`src/rtl/serial_write_queue.sv`:
```
// Byte queue feeding the serial write buffer: parallel words are buffered in a
// small circular FIFO and issued one at a time with a start strobe / done handshake.
module serial_write_queue #(
  parameter int DATA_WIDTH = 8,
  parameter int DEPTH      = 4
) (
  input  logic                     sys_clk,
  input  logic                     rst,
  input  logic                     push,
  input  logic [DATA_WIDTH-1:0]    push_data,
  input  logic                     flush,
  output logic                     full,
  output logic                     empty,
  output logic [$clog2(DEPTH):0]   count,
  output logic                     overflow,
  output logic                     busy,
  output logic                     buf_start,
  output logic [DATA_WIDTH-1:0]    buf_data,
  input  logic                     buf_done
);

  localparam int AW = $clog2(DEPTH);
  localparam int CW = AW + 1;

  typedef enum logic [1:0] {IDLE, START, GUARD, WAIT_DONE} state_e;

  logic [DATA_WIDTH-1:0] mem_q [DEPTH];
  logic [AW-1:0]         wr_ptr_q, wr_ptr_d;
  logic [AW-1:0]         rd_ptr_q, rd_ptr_d;
  logic [CW-1:0]         count_q, count_d;
  logic                  overflow_q;
  state_e                state_q;
  logic                  busy_q, buf_start_q;
  logic [DATA_WIDTH-1:0] buf_data_q;
  logic                  push_ok, pop;

  assign full     = (count_q == CW'(DEPTH));
  assign empty    = (count_q == '0);
  assign count    = count_q;
  assign overflow = overflow_q;
  assign busy     = busy_q;
  assign buf_start = buf_start_q;
  assign buf_data = buf_data_q;

  // Fullness is judged on the registered count, so a same-cycle pop never rescues a push.
  assign push_ok = push && !full && !flush;
  assign pop     = (state_q == IDLE) && !empty && buf_done;

  always_comb begin
    // NOTE: every combinational output gets a default first so no path infers a latch.
    wr_ptr_d = wr_ptr_q;
    rd_ptr_d = rd_ptr_q;
    count_d  = count_q;
    if (push_ok) wr_ptr_d = wr_ptr_q + AW'(1);
    if (pop)     rd_ptr_d = rd_ptr_q + AW'(1);
    case ({push_ok, pop})
      2'b10:   count_d = count_q + CW'(1);
      2'b01:   count_d = count_q - CW'(1);
      default: count_d = count_q;
    endcase
    // Flush drops everything still queued; a word popped this cycle is already in flight.
    if (flush) begin
      rd_ptr_d = wr_ptr_q;
      count_d  = '0;
    end
  end

  always_ff @(posedge sys_clk) begin
    // NOTE: state registers use non-blocking assignments so every flop samples pre-edge values.
    if (rst) begin
      wr_ptr_q   <= '0;
      rd_ptr_q   <= '0;
      count_q    <= '0;
      overflow_q <= 1'b0;
    end else begin
      wr_ptr_q   <= wr_ptr_d;
      rd_ptr_q   <= rd_ptr_d;
      count_q    <= count_d;
      overflow_q <= push && full;
    end
  end

  // NOTE: the storage array is deliberately left out of reset; count and pointers gate every read.
  always_ff @(posedge sys_clk) begin
    if (push_ok) mem_q[wr_ptr_q] <= push_data;
  end

  always_ff @(posedge sys_clk) begin
    if (rst) begin
      state_q     <= IDLE;
      busy_q      <= 1'b0;
      buf_start_q <= 1'b0;
      buf_data_q  <= '0;
    end else begin
      case (state_q)
        IDLE: begin
          buf_start_q <= 1'b0;
          busy_q      <= 1'b0;
          if (pop) begin
            buf_data_q  <= mem_q[rd_ptr_q];
            buf_start_q <= 1'b1;
            busy_q      <= 1'b1;
            state_q     <= START;
          end
        end
        START: begin
          buf_start_q <= 1'b0;
          state_q     <= GUARD;
        end
        // The buffer only drops done after it has seen start, so skip one sample.
        GUARD: state_q <= WAIT_DONE;
        WAIT_DONE: begin
          if (buf_done) begin
            busy_q  <= 1'b0;
            state_q <= IDLE;
          end
        end
        default: begin
          state_q     <= IDLE;
          busy_q      <= 1'b0;
          buf_start_q <= 1'b0;
        end
      endcase
    end
  end

endmodule

```
`config.mk`:
```
export PLATFORM = asap7
export DESIGN_NAME = serial_write_queue
export DESIGN_NICKNAME = d
export VERILOG_FILES = /design/src/rtl/serial_write_queue.sv
export SDC_FILE = /design/constraint.sdc
export NUM_CORES = 1
export LEC_CHECK = 0
export ABC_AREA = 1
export BUFFER_PORTS_ARGS = -buffer_cell BUFx3_ASAP7_75t_R
export CAP_MARGIN = 10
export CORE_ASPECT_RATIO = 0.5
export CORE_MARGIN = 1
export CORE_UTILIZATION = 30
export CORNER = TC
export CTS_BUF_LIST = BUFx16f_ASAP7_75t_R
export DETAILED_ROUTE_END_ITERATION = 6
export GPL_TIMING_DRIVEN = 0
export MAX_ROUTING_LAYER = M5
export PLACE_DENSITY = 0.53
export SLEW_MARGIN = 10
export SYNTH_ARGS = -nofsm -noshare
export SYNTH_HDL_FRONTEND = slang
export SYNTH_SLANG_ARGS = --single-unit
```
`constraint.sdc`:
```
# times in ps, capacitances in fF
create_clock -name sys_clk -period 220 [get_ports sys_clk]
set_input_delay 44 -clock sys_clk [delete_from_list [all_inputs] [get_ports sys_clk]]
set_output_delay 44 -clock sys_clk [all_outputs]
set_load 1 [all_outputs]
```
==> results of run 1 <==
[power groups by stage]
| stage | clock, mW | sequential, mW | combinational [mW] |
|---|---|---|---|
| floorplan | 0 | 0.411 | 0.126 |
| global placement | 0 | 0.414 | 0.155 |
| detailed placement | 0 | 0.415 | 0.156 |
| CTS | 0.310 | 0.404 | 0.182 |
| global route | 0.319 | 0.406 | 0.193 |
| finish | 0.308 | 0.403 | 0.183 |
[cells by family (layout without fill, tap and decap cells)]
group / Yosys count / in the layout / share of synthesized area
xor gates and xnor gates: 1 / 1 / 0.004374
AOI/OAI and AO/OA: 100 / 100 / 0.2819
and+or+nand+nor: 82 / 82 / 0.2068
buffers and inverters: 41 / 105 / 0.09344
DFF: 52 / 52 / 0.4135
[routing by layer]
layer	GRT usage	vias up	share of wire
M5	0.01529	0	0.030
M1	-	1020	-
M7	-	-	0
M2	0.1354	1365	0.45
M3	0.09954	82	0.45
M4	0.01851	20	0.064
M6	-	0	0
[cell usage in the layout (no fill, tap or decap), drive strengths merged, types with 2 or more instances in the layout]
master,count
NOR2,20
DFFHQN,52
AND2,2
NAND3,3
INV,26
OA21,27
NAND2,50
OAI21,37
AO21,32
AOI21,4
BUF,78
AND3,5
[registers in the layout, indices dropped and copies added (netlist names)]
register	count
mem_q	32
buf_data	8
count	3
rd_ptr_q	2
state_q	2
wr_ptr_q	2
buf_start	1
busy	1
overflow	1
[cell type report]
class	count	area (um2)	share of cell area
plain buffers	15	2.347	0.04844
clock buffers	6	1.925	0.03971
clock inverters	2	0.3791	0.007822
inverters	25	1.181	0.02437
multi-input cells	183	19.79	0.4082
flip-flops and latches	52	15.16	0.3129
well taps	56	1.633	0.03369
repair buffers	57	6.051	0.1248
[final timing paths]
path	start	to	slack (ps)
worst min-delay path	rst	state_q[1]	23
worst min register to register	mem_q[3][4]	mem_q[3][4]	50
worst max register to register	count[0]	mem_q[3][7]	-13
worst max-delay path	count[0]	mem_q[3][7]	-13
[synth_stat cells (all sizes together)]
cell type / number / share of area
DFFHQN: 52 / 0.41
NAND2: 50 / 0.12
OAI21: 37 / 0.12
AO21: 32 / 0.076
OA21: 27 / 0.075
INV: 25 / 0.031
NOR2: 20 / 0.049
BUF: 16 / 0.063
AND3: 5 / 0.012
AOI21: 4 / 0.013
NAND3: 3 / 0.013
AND2: 2 / 0.0048
NOR3: 1 / 0.0044
OR2: 1 / 0.0024
XOR2: 1 / 0.0044
[per-stage QoR]
step | setup TNS, ps | setup WS [ps]
after floorplan | -867.4 | -34.98
after global placement | -1660 | -54.54
after detailed placement | -1692 | -54.93
after CTS | -414.5 | -12.62
after global routing | -801.7 | -22.45
final | -359.7 | -12.67
[repair_timing]
item                       CTS  global route
gates resized for setup     24            11
cloned                       4             0
setup endpoints to repair   50            50
setup buffers               22             3
pin swaps                   16             5
[critical path, delay by kind of cell, from the launching register on]
kind / cells / cell delay [ps]
buf+inv: 4 / 77
compound gates: 2 / 31
simple gates: 3 / 56
flops: 1 / 52
==> run_results.csv, run 1 <==
group,metric,value,unit
yosys,ys_ff_latch,52,
cells_and_area,fill_cells,572,
outcome,status,"finished with violations",
sta,rsz0062_at_grt,"true",
yosys,synth_seq_area_share,0.4135,
placed_design,io_buffers,28,
sta,min_period,232.7,ps
cells_and_area,post-route-util,0.4108,
floorplan,coreArea,118.0,um2
drt,ant_nets,0,
clocking,numCtsBuffers,5,
cells_and_area,num-nets-final,352,
grt,grt_pass1_vias,2367,
grt,grt_pass1_wl,1.191,mm
yosys,ys_types,21,
setup_path,required,248,ps
placed_design,placed_area,41.41,um2
sta,clock.fmax,4.298,GHz
yosys,synthCells,276,
pwr,clkPwrFrac,0.345,
drt,wl_m4,47,um
min_path,worstHoldPathCells,2,
outcome,violations,"negative setup slack",
placed_design,gp_congestion,0.5568,
pwr,p_leak,53.04,nW
pwr,p_int,655.0,uW
setup_path,worstPathMaxFanout,5,
clocking,cts_sinks,52,
sta,finalClockSkew,2.846,ps
pwr,max-vdd-ir-drop,0.005668,V
drt,drc,0,
pwr,pwr-share-seq,0.451,
sta,worst_pin_slew,50.20,ps
clocking,root_buffer,"BUFx16f",
cells_and_area,final_area,48.46,um2
clocking,ctsHoldBuffers,0,
setup_path,cp-end-kind,"flip-flop",
placed_design,dp.cells,360,
drt,avgViaCountPerCell,6.280,
setup_path,crit_chain,"BUFx6f > NAND2x2 > INVx2 > AOI21x1 > AND3x1 > BUFx6f > BUFx12f > NAND2x2 > OAI21x1",
grt,grt_max_degree,18,
cells_and_area,syn2layout_area_growth,32.17,%
setup_path,rr_worst_depth,9,
pwr,switching_share,0.2673,
placed_design,dp_hpwl,515.2,um
yosys,syn-num-nets,289,
setup_path,cp_slowest_cell,"DFFHQNx1",
clocking,h-tree-depth,2,
sta,fin_crit_sh,1.058,
clocking,clockBufferDepth,2,
drt,m2_length,332,um
floorplan,start_util,0.3108,
floorplan,die_area,173.1,um2
clocking,tritoncts,"done",
clocking,clkTransAtPathRegs,12,ps
setup_path,crit_arrival,260,ps
sta,setup_viol,46,
yosys,syn_area,36.67,um2
sta,hold_viol,0,
floorplan,rows,28,
cells_and_area,n_antenna_cell,0,
cells_and_area,instances_no_fill,396,
run,max_cap_violations,0,
cells_and_area,drive_gt1_frac,0.4294,
pwr,p_sw,239.0,uW
setup_path,crit_type,"reg2reg",
sta,finalWorstSetupSlack,-12.67,ps
floorplan,dieHeight,9.818,um
yosys,syn_area_per_cell,0.1329,um2
floorplan,die_w,17.64,um
setup_path,critPathMaxStageDelay,52,ps
sta,slew_headroom,0.8431,
sta,hold_slack,22.80,ps
pwr,power_frac_comb,0.205,
grt,grt_use_total,0.07129,
sta,drv_slew,0,
pwr,total_power,894.1,uW
clocking,clk_latency,42,ps
min_path,hp-class,"in2reg",
drt,drt-total-wl,735,um
drt,vias,2487,
grt,grt.overflow.total,0,
pwr,power_density,18450,mW/mm2
floorplan,io_pins,29,
setup_path,start_kind,"flip-flop",
drt,detail_route.wl_per_cell,1.856,um
yosys,yosysWarningCount,1,
drt,drtPass1Iterations,2,
drt,drt_iter0_drc,37,
drt,wl_m3,334,um
No activity file was read; power rests on OpenSTA's default activity.
==> run 2, diff against run 1 <==
CORE_MARGIN = 1.2   (was 1)
SKIP_LAST_GASP = 1   (was not set)
==> run 2 against run 1 <==
The run still ends with negative setup slack unresolved; clock-buffer cell count decreased by 1; sequential power about the same; critical path type unchanged; highest routed layer unchanged; global-route usage decreased by 0.31 points; largest cell class unchanged; clock skew increased by 0.48 ps; non-clock buffer count increased by 1; cell area decreased by 0.90%.
==> run_results.csv, run 2 (synthesis gave the netlist of run 1 again) <==
group,metric,value,unit
setup_path,crit_arrival,261,ps
clocking,tritoncts,"done",
placed_design,placed_area,41.41,um2
grt,grt_max_degree,17,
pwr,switching_share,0.2736,
drt,drt_iter0_drc,30,
drt,detail_route.wl_per_cell,1.869,um
setup_path,critPathMaxStageDelay,61,ps
cells_and_area,drive_gt1_frac,0.4311,
cells_and_area,largest_register_ffs,32,
placed_design,dp_slack,-55.36,ps
floorplan,io_pins,29,
min_path,min_to,"state_q[1]",
min_path,worstHoldPathCells,2,
drt,vias,2469,
placed_design,io_buffers,28,
setup_path,cp-end-kind,"flip-flop",
outcome,violations,"negative setup slack",
min_path,hp-class,"in2reg",
cells_and_area,fill_cells,576,
clocking,clkTransAtPathRegs,13,ps
sta,setup_viol,44,
placed_design,gp_congestion,0.5636,
cells_and_area,num-nets-final,353,
grt,grt.overflow.total,0,
drt,avgViaCountPerCell,6.219,
setup_path,worstPathMaxFanout,5,
sta,finalWorstSetupSlack,-12.10,ps
setup_path,r2r_slack,-12,ps
clocking,ctsHoldBuffers,0,
drt,drtPass1Iterations,3,
drt,ant_nets,0,
sta,hold_viol,0,
placed_design,dp_hpwl,531,um
setup_path,critical_path_buf_inv_count,3,
run,max_cap_violations,0,
clocking,numCtsBuffers,5,
clocking,root_buffer,"BUFx16f",
sta,fin_crit_sh,1.055,
outcome,status,"finished with violations",
grt,grt_use_total,0.06818,
sta,setup_tns,-320.0,ps
drt,drc,0,
setup_path,cp_slowest_cell,"DFFHQNx1",
cells_and_area,n_antenna_cell,0,
sta,finalClockSkew,3.323,ps
cells_and_area,final_area,48.03,um2
sta,worst_pin_slew,49.50,ps
pwr,clkPwrFrac,0.318,
setup_path,crit_family,"simple AND/OR/NAND/NOR gates",
floorplan,rows,28,
grt,grt_pass1_wl,1.223,mm
cells_and_area,syn2layout_area_growth,30.97,%
clocking,clk_latency,42,ps
pwr,p_leak,52.41,nW
floorplan,coreArea,117.6,um2
floorplan,die_area,184.3,um2
setup_path,crit_chain,"NAND2x2 > INVx2 > AOI21x1 > AND3x1 > BUFx6f > BUFx6f > NAND2x1 > OAI21x1",
cells_and_area,largest_register,"mem_q",
sta,rsz0062_at_grt,"true",
clocking,clockBufferDepth,2,
sta,drv_slew,0,
setup_path,rr_worst_depth,8,
floorplan,start_util,0.3119,
sta,slew_headroom,0.8453,
cells_and_area,post-route-util,0.4085,
sta,min_period,232.1,ps
floorplan,die_w,18.04,um
pwr,max-vdd-ir-drop,0.006230,V
clocking,h-tree-depth,2,
setup_path,timing.rr.start,"count[1]",
pwr,p_sw,235.6,uW
sta,clock.fmax,4.308,GHz
floorplan,dieHeight,10.22,um
setup_path,crit_type,"reg2reg",
cells_and_area,final_common_cell,"DFFHQNx1",
min_path,hp-start,"rst",
cells_and_area,regArea,15.16,um2
cells_and_area,multi_input_area,19.84,um2
clocking,cts_sinks,52,
pwr,pwr-share-seq,0.468,
setup_path,worst_r2r_endpoint,"mem_q[1][4]",
drt,drt-total-wl,742,um
setup_path,required,248,ps
setup_path,start_kind,"flip-flop",
pwr,power_frac_comb,0.214,
cells_and_area,layout_common_cells,"DFFHQNx1 (52), BUFx3 (45), OAI21x1 (37)",
setup_path,crit_top_cell,"BUFx6f",
pwr,power_density,17930,mW/mm2
pwr,p_int,625.5,uW
grt,grt_pass1_vias,2471,
## run 2: changes by cell type in the layout (fill, tap and decap cells not counted)
| cell | change |
|---|---|
| CKINVDCx5p33 | -1 |
| NAND2x2 | +1 |
| BUFx6f | +2 |
| NAND2x1 | -1 |
| BUFx16f | -1 |
| BUFx12f | -1 |
| INVx1 | +1 |
| BUFx3 | +1 |
| INVx5 | +1 |
| BUFx4f | -1 |
## run 2: routing by layer
layer	up-vias	global-route usage	routed length (um)	part of all wire
M5	0	0.01209	24	0.032
M6	0	-	0	0
M7	-	-	0	0
M3	60	0.1066	352	0.47
M4	19	0.01609	33	0.044
M2	1368	0.1189	331	0.45
M1	1022	-	-	-
## run 2: worst reg2reg max path: cells and delay by family, from the launching register on
family / cells / stage delay [ps]
simple gates: 3 / 71
buf+inv: 3 / 56
flops: 1 / 61
compound gates: 2 / 31
## run 2: layout make-up
class / count / share of cell area
Clock buffer: 5 / 0.03339
Timing Repair Buffer: 59 / 0.1284
Clock inverter: 3 / 0.004554
Tap cell: 56 / 0.03400
Inverter: 25 / 0.02429
Buffer: 14 / 0.04645
Multi-Input combinational cell: 183 / 0.4132
Sequential cell: 52 / 0.3157
## run 2: power by group through the flow
stage	Sequential (mW)	Combinational [mW]	Clock [mW]
2_1_floorplan	0.411	0.126	0
3_3_place_gp	0.414	0.155	0
3_5_place_dp	0.415	0.157	0
4_1_cts	0.404	0.184	0.275
5_1_grt	0.407	0.195	0.283
6_report	0.403	0.184	0.274
## run 2: how the worst max path moves through the flow
| stage | startpoint | to | slack (ps) | cells after the start |
|---|---|---|---|---|
| 5_1_grt | count[0] | mem_q[1][4] | -20 | 8 |
| 3_5_place_dp | count[1] | mem_q[3][7] | -55 | 8 |
| 4_1_cts | count[0] | mem_q[3][4] | -12 | 9 |
| 3_3_place_gp | count[1] | mem_q[1][7] | -55 | 8 |
| 6_report | count[1] | mem_q[1][4] | -12 | 8 |
| 2_1_floorplan | count[1] | mem_q[3][7] | -35 | 8 |
## run 2: timing repair
item	CTS	global route
cloned	4	0
resized for setup	22	11
setup buffers	27	0
pin swaps	15	12
endpoints found under the setup margin	51	48
## run 2: stage by stage
step | instances | total power [mW] | hold WS (ps)
floorplan | 276 | 0.5367 | 40.87
global placement | 360 | 0.5696 | 50.43
detailed placement | 360 | 0.5721 | 51.10
CTS | 399 | 0.8629 | 19.49
global route | 397 | 0.8843 | 22.33
finish | 397 | 0.8611 | 22.94
